File: src/rtl/ram_arbiter_pkg.sv
// ram_arbiter_pkg
// Shared definitions for the two-port RAM arbiter: FSM state encoding,
// requester indices and the watchdog counter width.
package ram_arbiter_pkg;

    typedef enum logic [1:0] {
        IDLE = 2'd0,
        BUSY = 2'd1,
        RESP = 2'd2
    } state_t;

    localparam logic REQ0 = 1'b0;
    localparam logic REQ1 = 1'b1;

    localparam int WDOG_W = 8;

endpackage

File: src/rtl/ram_arbiter_rr_pick.sv
// ram_arbiter_rr_pick
// Combinational round-robin choice between two requesters.
// Ports:
//   active      - bit i set when requester i wants the RAM
//   last_grant  - requester granted most recently
//   grant_valid - at least one requester is active
//   grant       - chosen requester (meaningful only when grant_valid)
module ram_arbiter_rr_pick
    import ram_arbiter_pkg::*;
(
    input  logic [1:0] active,
    input  logic       last_grant,
    output logic       grant_valid,
    output logic       grant
);

    always_comb begin
        grant_valid = |active;
        grant       = REQ0;
        case (active)
            2'b01:   grant = REQ0;
            2'b10:   grant = REQ1;
            // Tie: the requester that was not served last goes next.
            2'b11:   grant = ~last_grant;
            default: grant = REQ0;
        endcase
    end

endmodule

File: src/rtl/ram_arbiter.sv
// ram_arbiter
// Shares one RAM between two requesters with round-robin arbitration.
// One transaction at a time: IDLE picks a requester and registers its
// operation, address and write data; BUSY drives the RAM until ram_done or
// the watchdog expires; RESP pulses done or error to the owner for a cycle.
// Ports:
//   clk, reset                 - clock, asynchronous active-high reset
//   req_read/req_write [1:0]   - per-requester level requests
//   req_address, req_wdata     - requester i at slice [i*W +: W]
//   req_rdata                  - data of the last completed read
//   req_done, req_error [1:0]  - one-cycle completion / timeout pulses
//   ram_en_read, ram_en_write  - RAM enables, high only in BUSY
//   ram_address, ram_wdata     - registered transaction address / data
//   ram_rdata, ram_done        - RAM read data and completion pulse
// timeout_cycles must lie in 1..255 (8-bit watchdog).
module ram_arbiter
    import ram_arbiter_pkg::*;
#(
    parameter int address_width  = 32,
    parameter int data_width     = 32,
    parameter int timeout_cycles = 255
) (
    input  logic                       clk,
    input  logic                       reset,
    input  logic [1:0]                 req_read,
    input  logic [1:0]                 req_write,
    input  logic [2*address_width-1:0] req_address,
    input  logic [2*data_width-1:0]    req_wdata,
    output logic [data_width-1:0]      req_rdata,
    output logic [1:0]                 req_done,
    output logic [1:0]                 req_error,
    output logic                       ram_en_read,
    output logic                       ram_en_write,
    output logic [address_width-1:0]   ram_address,
    output logic [data_width-1:0]      ram_wdata,
    input  logic [data_width-1:0]      ram_rdata,
    input  logic                       ram_done
);

    localparam logic [WDOG_W-1:0] TIMEOUT_LAST = WDOG_W'(timeout_cycles - 1);

    state_t                     state_q, state_d;
    logic                       grant_q, last_grant_q, op_q, err_q;
    logic [address_width-1:0]   addr_q;
    logic [data_width-1:0]      wdata_q, rdata_q;
    logic [WDOG_W-1:0]          wdog_q;

    logic [1:0] active;
    logic       grant_valid, grant;
    logic       load, done_hit, timeout_hit;

    assign active = req_read | req_write;

    ram_arbiter_rr_pick u_pick (
        .active      (active),
        .last_grant  (last_grant_q),
        .grant_valid (grant_valid),
        .grant       (grant)
    );

    // Next state and per-cycle strobes. ram_done beats a same-cycle timeout.
    always_comb begin
        state_d     = state_q;
        load        = 1'b0;
        done_hit    = 1'b0;
        timeout_hit = 1'b0;
        case (state_q)
            IDLE: begin
                if (grant_valid) begin
                    load    = 1'b1;
                    state_d = BUSY;
                end
            end
            BUSY: begin
                if (ram_done) begin
                    done_hit = 1'b1;
                    state_d  = RESP;
                end else if (wdog_q == TIMEOUT_LAST) begin
                    timeout_hit = 1'b1;
                    state_d     = RESP;
                end
            end
            RESP:    state_d = IDLE;
            default: state_d = IDLE;
        endcase
    end

    always_ff @(posedge clk or posedge reset) begin
        if (reset) begin
            state_q <= IDLE;
        end else begin
            state_q <= state_d;
        end
    end

    always_ff @(posedge clk or posedge reset) begin
        if (reset) begin
            grant_q      <= REQ0;
            last_grant_q <= REQ1;
            op_q         <= 1'b0;
            err_q        <= 1'b0;
            addr_q       <= '0;
            wdata_q      <= '0;
            rdata_q      <= '0;
            wdog_q       <= '0;
        end else begin
            if (load) begin
                grant_q      <= grant;
                last_grant_q <= grant;
                // Write wins when both read and write are raised.
                op_q         <= req_write[grant];
                addr_q       <= grant ? req_address[address_width +: address_width]
                                      : req_address[0 +: address_width];
                wdata_q      <= grant ? req_wdata[data_width +: data_width]
                                      : req_wdata[0 +: data_width];
                wdog_q       <= '0;
            end else if (state_q == BUSY && !done_hit && !timeout_hit &&
                         wdog_q != '1) begin
                wdog_q <= wdog_q + 1'b1;
            end
            if (done_hit) begin
                err_q <= 1'b0;
                if (!op_q) begin
                    rdata_q <= ram_rdata;
                end
            end else if (timeout_hit) begin
                err_q <= 1'b1;
            end
        end
    end

    assign ram_en_write = (state_q == BUSY) &&  op_q;
    assign ram_en_read  = (state_q == BUSY) && !op_q;
    assign ram_address  = addr_q;
    assign ram_wdata    = wdata_q;
    assign req_rdata    = rdata_q;
    assign req_done     = (state_q == RESP && !err_q) ? (grant_q ? 2'b10 : 2'b01) : 2'b00;
    assign req_error    = (state_q == RESP &&  err_q) ? (grant_q ? 2'b10 : 2'b01) : 2'b00;

endmodule

File: config.mk
export PLATFORM = asap7
export DESIGN_NAME = ram_arbiter
export DESIGN_NICKNAME = d
export VERILOG_FILES = /design/src/rtl/ram_arbiter_pkg.sv /design/src/rtl/ram_arbiter_rr_pick.sv /design/src/rtl/ram_arbiter.sv
export SDC_FILE = /design/constraint.sdc
export NUM_CORES = 1
export LEC_CHECK = 0
export CELL_PAD_IN_SITES_DETAIL_PLACEMENT = 0
export CELL_PAD_IN_SITES_GLOBAL_PLACEMENT = 2
export CORE_MARGIN = 1.2
export CORE_UTILIZATION = 36
export CORNER = WC
export CTS_BUF_LIST = BUFx8_ASAP7_75t_R
export CTS_CLUSTER_DIAMETER = 8
export CTS_CLUSTER_SIZE = 24
export DETAILED_ROUTE_END_ITERATION = 8
export DONT_BUFFER_PORTS = 1
export PLACE_DENSITY_LB_ADDON = 0.1
export SLEW_MARGIN = 20
export SYNTH_ARGS = -nofsm -noshare
export SYNTH_HDL_FRONTEND = slang
export SYNTH_HIERARCHICAL = 1
export SYNTH_MINIMUM_KEEP_SIZE = 0
export SYNTH_SLANG_ARGS = --single-unit
File: constraint.sdc
# times in ps, capacitances in fF
create_clock -name clk -period 860 [get_ports clk]
set_input_delay 258 -clock clk [delete_from_list [all_inputs] [get_ports clk]]
set_output_delay 258 -clock clk [all_outputs]
set_load 0.5 [all_outputs]
==> metrics.yaml, run 1 <==
cts_buffers: 9
crit_path_end_kind: "output port"
final_hold_viol_count: 0
clock_latency_ps: 79
power_density_nw_per_um2: 5812
comb_power_share_pct: 41.0
share_clk_of_total_power_pct: 13.5
fin_crit_sh_pct: 71.23
hold-path-cell-count: 1
syn-cell-area_um2: 85.70
ios: 269
power_w: 0.0005470
yosysMostFrequentCell: "INVx1"
wl_per_cell_um: 2.330
via_count: 5701
tightest_slew_ps: 234.8
hpwl_um: 1513
ys_seq_area_share_pct: 48.66
die-area_um2: 317.9
whs_ps: 82.78
core-area_um2: 231.9
yosysTopAreaCell: "DFFASRHQNx1"
path_class: "flip-flop to output port"
synthDistinctLibCells: 25
seq_power_share_pct: 45.5
fill_cells: 1216
cp.arrival_ps: 355
gp_congestion: 0.5347
r2r_cells: 4
synth_flop_cell: "DFFASRHQNx1"
drive_gt1_share_pct: 18.81
grt_start_max_net_pins: 83
drtPass1Iterations: 4
yosys_warnings: 33
htreeDepth: 3
multi_input_area_um2: 33.08
grt_pass1_vias: 5492
rsz0062_at_grt: "no"
drt_iter0_markers: 97
final_nets: 901
avgViaCountPerCell: 6.699
cts_root_buf: "BUFx8"
grt_pass1_wl_um: 2967
period_minus_slack_ps: 612.5
finalSetupTns_ps: 0
diodes: 0
peakVddDrop_mv: 1.869
areaGrowthSynthToFinish_pct: 9.817
register_area_um2: 41.70
slew_headroom_pct: 26.63
die_h_um: 17.83
postSynthAreaPerCell_um2: 0.1327
crit_required_ps: 602
power_switching_w: 0.0002058
yosys-top-cells-area: "DFFASRHQNx1 49%, NAND2x1 10%, AOI21x1 9.3%"
leakagePower_nw: 752.2
swShare_pct: 37.62
fmax_ghz: 1.633
post_cts_resized: 0
drtAntennaViolNets: 0
path_max_fanout: 7
clock_path_buffers: 2
die_x_um: 17.83
hold_path.class: "flip-flop to flip-flop"
postCtsSetupRepairBufs: 0
portBuffers: 0
slew_violations: 0
overflow: 0
intPower_w: 0.0003404
cts_tree: "done"
start_util_pct: 36.96
netlist_instances: 646
clkSinkCount: 110
synth_seq_cells: 110
ys_async_sr_fraction_pct: 100.0
drc: 0
gr-usage-all-layers_pct: 7.340
finalWirelength_um: 1983
max_cap_violations: 0
clk_pin_slew_ps: 31
clock_skew_ps: 5.198
post-route-util_pct: 40.59
status: "finished clean"
synthTopCellsByCount: "173 x INVx1, 110 x DFFASRHQNx1, 99 x NAND2x1, 68 x AOI21x1, 65 x OA211x2"
hold_buffers: 0
synth_top_area_share_pct: 48.66
core.rowCount: 56
critPathLaunchType: "flip-flop"
setup_viol: 0
==> sequential cells by signal (all words and copies together), names as in the netlist <==
register	flops
last_grant_q	1
req_rdata	32
ram_wdata	32
wdog_q	8
err_q	1
ram_address	32
op_q	1
state_q	2
grant_q	1
==> critical path, stage by stage, from the launching register on <==
cell,delay [ps]
DFFASRHQNx1,127
INVx1,59
AND2x2,45
AND3x1,44
==> power groups by stage <==
| stage | Combinational [W] | Clock, W | Sequential (W) |
|---|---|---|---|
| finish | 0.000224 | 0.0000737 | 0.000249 |
| global route | 0.000243 | 0.0000795 | 0.000253 |
| CTS | 0.000228 | 0.0000757 | 0.000250 |
| detailed placement | 0.000228 | 0 | 0.000252 |
| global placement | 0.000226 | 0 | 0.000252 |
| floorplan | 0.000210 | 0 | 0.000245 |
==> cell usage in the layout (no fill, tap or decap), drive strengths merged, types with 7 or more instances in the layout <==
cell         n
AND3        14
NAND2       99
INV        180
AOI21       68
TIEHI      110
DFFASRHQN  110
BUF         19
OR4          7
OR3          8
OA21        35
OA211       65
==> worst paths after layout <==
path | start | endpoint | slack, ps
setup / recovery | state_q[1] | req_error[0] | 247
hold / removal | ram_wdata[30] | ram_wdata[30] | 83
setup reg to reg | state_q[0] | ram_wdata[20] | 345
hold reg to reg | ram_wdata[30] | ram_wdata[30] | 83
max in group asynchronous | reset | last_grant_q | 565
min in group asynchronous | reset | req_rdata[9] | 156
==> kinds of logic (layout without fill, tap and decap cells) <==
group / after synthesis / count (layout) / share of synthesized area (%)
AND/OR/NAND/NOR: 142 / 142 / 14.77
other: 1 / 110 / 0.05104
buffers and inverters: 215 / 199 / 12.69
AO/OA/AOI/OAI: 178 / 178 / 23.83
flip-flops: 110 / 110 / 48.66
==> cell type report <==
class                   instances  share of cell area (%)
flip-flops and latches        110                   44.31
multi-input cells             320                   35.15
inverters                     174                   8.164
tie cells                     110                   5.112
well taps                     112                   3.470
clock buffers                  10                   1.859
repair buffers                  9                   1.441
clock inverters                 6                  0.4957
==> through the flow <==
step / instances / worst slack (ps) / area [um2]
2_1_floorplan: 755 / 266.0 / 90.48
3_3_place_gp: 833 / 202.4 / 91.26
3_5_place_dp: 833 / 199.3 / 91.26
4_1_cts: 849 / 242.1 / 93.47
5_1_grt: 851 / 231.7 / 94.11
6_report: 851 / 247.5 / 94.11
==> per-layer routing <==
metal	vias up	routed length, um	track usage, %
M1	2074	-	-
M2	3083	701	15.38
M3	396	817	12.44
M4	148	270	4.725
M5	0	194	4.274
M6	0	0	0
M7	-	0	0
Power figures use the tool's default switching activity.
==> run 2: changes to the inputs <==
Settings changed: CORE_UTILIZATION 36 to 39.
Clock period 860 ps to 570 ps, I/O delays scaled along.
==> run 2 against run 1 <==
Net effect: worst hold slack lost 1.0 ps; cell count increased by 0.12%; clock skew down 0.21 ps; largest power group unchanged; critical endpoint is now req_done[0]; die area fell by 6.7%; utilization is 3.2 points higher; power up 51%; cell area hardly changed; sequential power grew 51%; sequential cell count did not move; register-to-register slack got worse by 210 ps; clock-buffer cell count increased by 1; largest cell class unchanged; global-route usage up 0.30 points.
==> metrics.yaml, run 2 (synthesis results as in run 1) <==
min_from: "wdog_q[7]"
die_h_um: 17.22  # -3.4%
avgViaCountPerCell: 6.695  # about the same
r2r-start: "state_q[1]"
fin_ws_ps: 54.30  # -193.2 ps
worstHoldEndpoint: "wdog_q[7]"
htreeDepth: 3  # unchanged
status: "finished clean"
ios: 269  # unchanged
grt_pass1_vias: 5741  # +4.5%
final_nets: 906  # +0.55%
drtAntennaViolNets: 0  # unchanged
drt_iter0_markers: 137  # +41%
place_inst: 836  # +0.36%
critPathLaunchType: "flip-flop"
cp.depth: 3  # unchanged
gr-usage-all-layers_pct: 7.639  # +0.30 points
die_x_um: 17.22  # -3.4%
via_count: 5704  # +0.053%
top_layer: "M5"
crit_required_ps: 399  # -203 ps
setup_viol: 0  # unchanged
grt_start_max_net_pins: 61  # -27%
diodes: 0  # unchanged
core-area_um2: 214.9  # -7.3%
path_class: "flip-flop to output port"
crit_buf_inv: 1  # unchanged
drt-m2-wl_um: 706  # +0.71%
crit_path_end_kind: "output port"
final_common_cell: "INVx1"
r2r_cells: 5  # +1
gp_congestion: 0.5433  # +1.6%
tightest_slew_ps: 199.8  # -34.97 ps
core.rowCount: 54  # -3.6%
drive_gt1_share_pct: 19.49  # +0.68 points
clkSinkCount: 110  # unchanged
cts_tree: "done"
r2r-end: "req_rdata[6]"
wl_m4_um: 205  # -24%
rsz0062_at_grt: "no"
wl_per_cell_um: 2.234  # -4.1%
die-area_um2: 296.6  # -6.7%
slew_violations: 0  # unchanged
postCtsSetupRepairBufs: 0  # unchanged
clk_pin_slew_ps: 28  # -3 ps
fmax_ghz: 1.939
drtPass1Iterations: 4  # unchanged
cp_cell_sequence: "INVx1 -> AND2x2 -> AND3x1"
hold-path-cell-count: 1  # unchanged
finalWirelength_um: 1903  # -4.0%
areaGrowthSynthToFinish_pct: 9.919  # about the same
final_design_area_no_fill_um2: 94.20  # about the same
dr_wl_m3_um: 817  # unchanged
grt_pass1_wl_um: 2952  # -0.51%
clock_path_buffers: 2  # unchanged
cts_root_buf: "BUFx8"
finalSetupTns_ps: 0  # unchanged
mostFrequentLayoutCells: "173 x INVx1, 110 x DFFASRHQNx1, 110 x TIEHIx1"
r2r_setup_slack_ps: 131  # -214 ps
overflow: 0  # unchanged
start_util_pct: 39.87  # +2.9 points
cp_slowest_cell: "DFFASRHQNx1"
post_cts_resized: 0  # unchanged
clock_skew_ps: 4.987  # -0.2107 ps
drc: 0  # unchanged
place_ws_ps: 72.62  # -126.7 ps
path_delay_family: "flip-flops"
max_cap_violations: 0  # unchanged
leakagePower_nw: 754.0  # +0.23%
clock_latency_ps: 79  # about the same
hpwl_um: 1509  # -0.23%
path_max_fanout: 7  # unchanged
cts_buffers: 9  # unchanged
worst_path_largest_cell_delay_ps: 122  # -5 ps
hold_buffers: 0  # unchanged
cp.arrival_ps: 345  # -10 ps
peakVddDrop_mv: 2.491  # +33%
stdcell_count: 852  # +0.12%
power_density_nw_per_um2: 8795  # +51%
fin_crit_sh_pct: 90.47
period_minus_slack_ps: 515.7
final_hold_viol_count: 0  # unchanged
placed_cell_area_um2: 91.87  # +0.67%
slew_headroom_pct: 37.56  # +11 points
portBuffers: 0  # unchanged
hold_path.class: "flip-flop to flip-flop"
-- run 2: how the worst max path moves through the flow --
stage,from,endpoint
finish,state_q[1],req_done[0]
global route,state_q[1],req_done[1]
CTS,state_q[1],req_done[0]
detailed placement,req_read[1],grant_q
global placement,req_read[0],ram_wdata[27]
floorplan,reset,last_grant_q
-- run 2: power breakdown --
group          switching, W  internal, W  total, W
registers         0.0000669     0.000309  0.000376
logic              0.000183     0.000155  0.000339
clock network     0.0000588    0.0000546  0.000113
total              0.000309     0.000519  0.000829
-- run 2: per-layer routing --
layer | vias up | track usage, %
M1 | 2084 | -
M6 | 0 | 0
M5 | 0 | 4.293
M2 | 3106 | 16.18
M3 | 367 | 13.63
M4 | 147 | 3.921
M7 | - | 0
-- run 2: worst reg2reg max path, stage delays in order (launching register included) --
cell,delay [ps]
DFFASRHQNx1,116
INVx1,52
OR4x1,76
BUFx3,82
NAND2x1,51
OA21x2,37
-- run 2: cell type report --
cell class / instances / area (um2)
clock inverter: 5 / 0.4082
multi-input combinational: 320 / 33.08
tap: 108 / 3.149
timing repair buffer: 14 / 1.458
tie: 110 / 4.811
inverter: 174 / 7.669
clock buffer: 11 / 1.925
sequential: 110 / 41.70
fill: 1167 / 120.7
-- run 2: stage by stage --
step	util, %	hold WS [ps]	power (W)
after detailed placement	42.74	82.92	0.0007279
after CTS	43.83	82.57	0.0008408
after global routing	43.83	85.46	0.0008716
final	43.83	81.78	0.0008285
after global placement	42.74	83.90	0.0007229
after floorplan	-	78.30	0.0006859
==> run 3: changes to the inputs <==
Settings changed: CORE_UTILIZATION 39 to 36.
Clock period 570 ps to 414 ps, I/O delays scaled along.
==> run 3 against run 2 <==
Net effect: the flow now finishes with violations (setup timing); die area up 7.2%; worst hold slack got worse by 50 ps; sequential power grew 36%; utilization decreased by 2.2 points; non-clock buffer count up 18; clock-buffer cell count is 1 lower; sequential share of layout area shrank 1.0 points; sequential cell count did not move; critical endpoint is now req_error[0]; largest cell class unchanged.
==> metrics.yaml, run 3 (synthesis results as in run 1) <==
path_max_fanout: 3  # -4
crit_required_ps: 290  # -109 ps
final_common_cell: "INVx1"
setup_viol: 4  # +4
cp_slowest_cell: "DFFASRHQNx1"
start_util_pct: 36.96  # -2.9 points
crit_path_end_kind: "output port"
drive_gt1_share_pct: 22.18  # +2.7 points
period_minus_slack_ps: 417.2
clock_path_buffers: 2  # unchanged
path_class: "flip-flop to output port"
fin_ws_ps: -3.184  # -57.49 ps
violations: "setup timing"
gr-usage-all-layers_pct: 7.504  # -0.13 points
peakVddDrop_mv: 3.424  # +37%
cts_buffers: 9  # unchanged
tightest_slew_ps: 152.5  # -47.32 ps
portBuffers: 0  # unchanged
grt_pass1_wl_um: 3070  # +4.0%
mostFrequentLayoutCells: "170 x INVx1, 110 x DFFASRHQNx1, 110 x TIEHIx1"
max_cap_violations: 0  # unchanged
avgViaCountPerCell: 6.709  # +0.22%
r2r-end: "req_rdata[31]"
final_hold_viol_count: 0  # unchanged
htreeDepth: 3  # unchanged
drc: 0  # unchanged
power_density_nw_per_um2: 12180  # +38%
via_count: 5864  # +2.8%
leakagePower_nw: 799.3  # +6.0%
finalWirelength_um: 1996  # +4.9%
drt_iter0_markers: 133  # -2.9%
clock_latency_ps: 80  # about the same
drtAntennaViolNets: 0  # unchanged
hold_buffers: 0  # unchanged
clk_pin_slew_ps: 32  # +4 ps
diodes: 0  # unchanged
clock_skew_ps: 5.792  # +0.8051 ps
critPathLaunchType: "flip-flop"
r2r_setup_slack_ps: 19  # -112 ps
wl_per_cell_um: 2.284  # +2.2%
clkSinkCount: 110  # unchanged
r2r_cells: 5  # unchanged
final_nets: 924  # +2.0%
status: "finished with violations"
die_h_um: 17.83  # +3.5%
post-route-util_pct: 41.59  # -2.2 points
crit_buf_inv: 1  # unchanged
path_delay_family: "flip-flops"
placed_cell_area_um2: 93.62  # +1.9%
r2r-start: "state_q[0]"
fill_cells: 1241  # +6.3%
hpwl_um: 1568  # +3.9%
gp_congestion: 0.5217  # -4.0%
fmax_ghz: 2.397
slew_violations: 0  # unchanged
areaGrowthSynthToFinish_pct: 12.54
ios: 269  # unchanged
grt_pass1_vias: 5670  # -1.2%
slew_headroom_pct: 52.35  # +15 points
cp_cell_sequence: "BUFx3 -> AND2x4 -> AND3x1"
cp.arrival_ps: 293  # -52 ps
die-area_um2: 317.9  # +7.2%
final_design_area_no_fill_um2: 96.45  # +2.4%
grt_start_max_net_pins: 50  # -18%
cts_root_buf: "BUFx8"
overflow: 0  # unchanged
crit_start: "state_q[0]"
rsz0062_at_grt: "yes"
die_x_um: 17.83  # +3.5%
core-area_um2: 231.9  # +7.9%
hold_path.class: "input pin to async pin"
fin_crit_sh_pct: 100.8
worst_path_largest_cell_delay_ps: 104  # -17 ps
core.rowCount: 56  # +3.7%
drtPass1Iterations: 4  # unchanged
cts_tree: "done"
-- run 3: final cells by class --
cell class                 instances  area (um2)  share of cell area, %
multi-input combinational        320       33.18                  34.41
timing repair buffer              32       3.470                  3.598
inverter                         174       7.713                  7.997
sequential                       110       41.70                  43.24
tie                              110       4.811                  4.989
clock inverter                     6      0.5540                 0.5745
clock buffer                      10       1.750                  1.814
tap                              112       3.266                  3.386
-- run 3: metal layers --
layer  track usage (%)  wire, um  vias up
M1                   -         -     2120
M2               16.02       738     3189
M3               12.81       824      404
M4               4.092       233      151
M5               4.677       200        0
M6                   0         0        0
M7                   0         0        -
-- run 3: worst register-to-register path: cells and delay by family (launching register included) --
kind	cells	stage delay, ps
AO/OA/AOI/OAI	1	35
flip-flops	1	111
buffers and inverters	2	104
AND/OR/NAND/NOR	2	119
-- run 3: worst max-delay path by stage --
stage / to / cells after the start
after floorplan: ram_address[0] / 9
after global placement: ram_wdata[6] / 8
after detailed placement: ram_wdata[6] / 8
after CTS: req_done[0] / 3
after global routing: req_done[0] / 3
final: req_error[0] / 3
-- run 3: timing repair --
action / 4_1_cts / 5_1_grt
pin swaps: 1 / 0
resized for setup: 5 / 2
setup buffers: 5 / 0
setup endpoints to repair: 6 / 6
-- run 3: stage by stage --
stage	hold slack [ps]	setup TNS (ps)	cells	setup slack, ps	power, W
after global routing	29.07	-68.56	874	-13.75	0.001236
final	31.28	-9.192	874	-3.184	0.001174
after detailed placement	83.57	-62.86	853	-7.080	0.001026
after CTS	33.31	-20.62	874	-5.589	0.001191
after floorplan	78.30	-252.5	755	-12.82	0.0009474
after global placement	83.25	-22.30	853	-2.526	0.001019
-- run 3: power by group --
group,total (W),internal [W],switching [W]
clock,0.000157,0.0000708,0.0000865
sequential,0.000512,0.000425,0.0000866
combinational,0.000505,0.000237,0.000268
total,0.00117,0.000733,0.000441
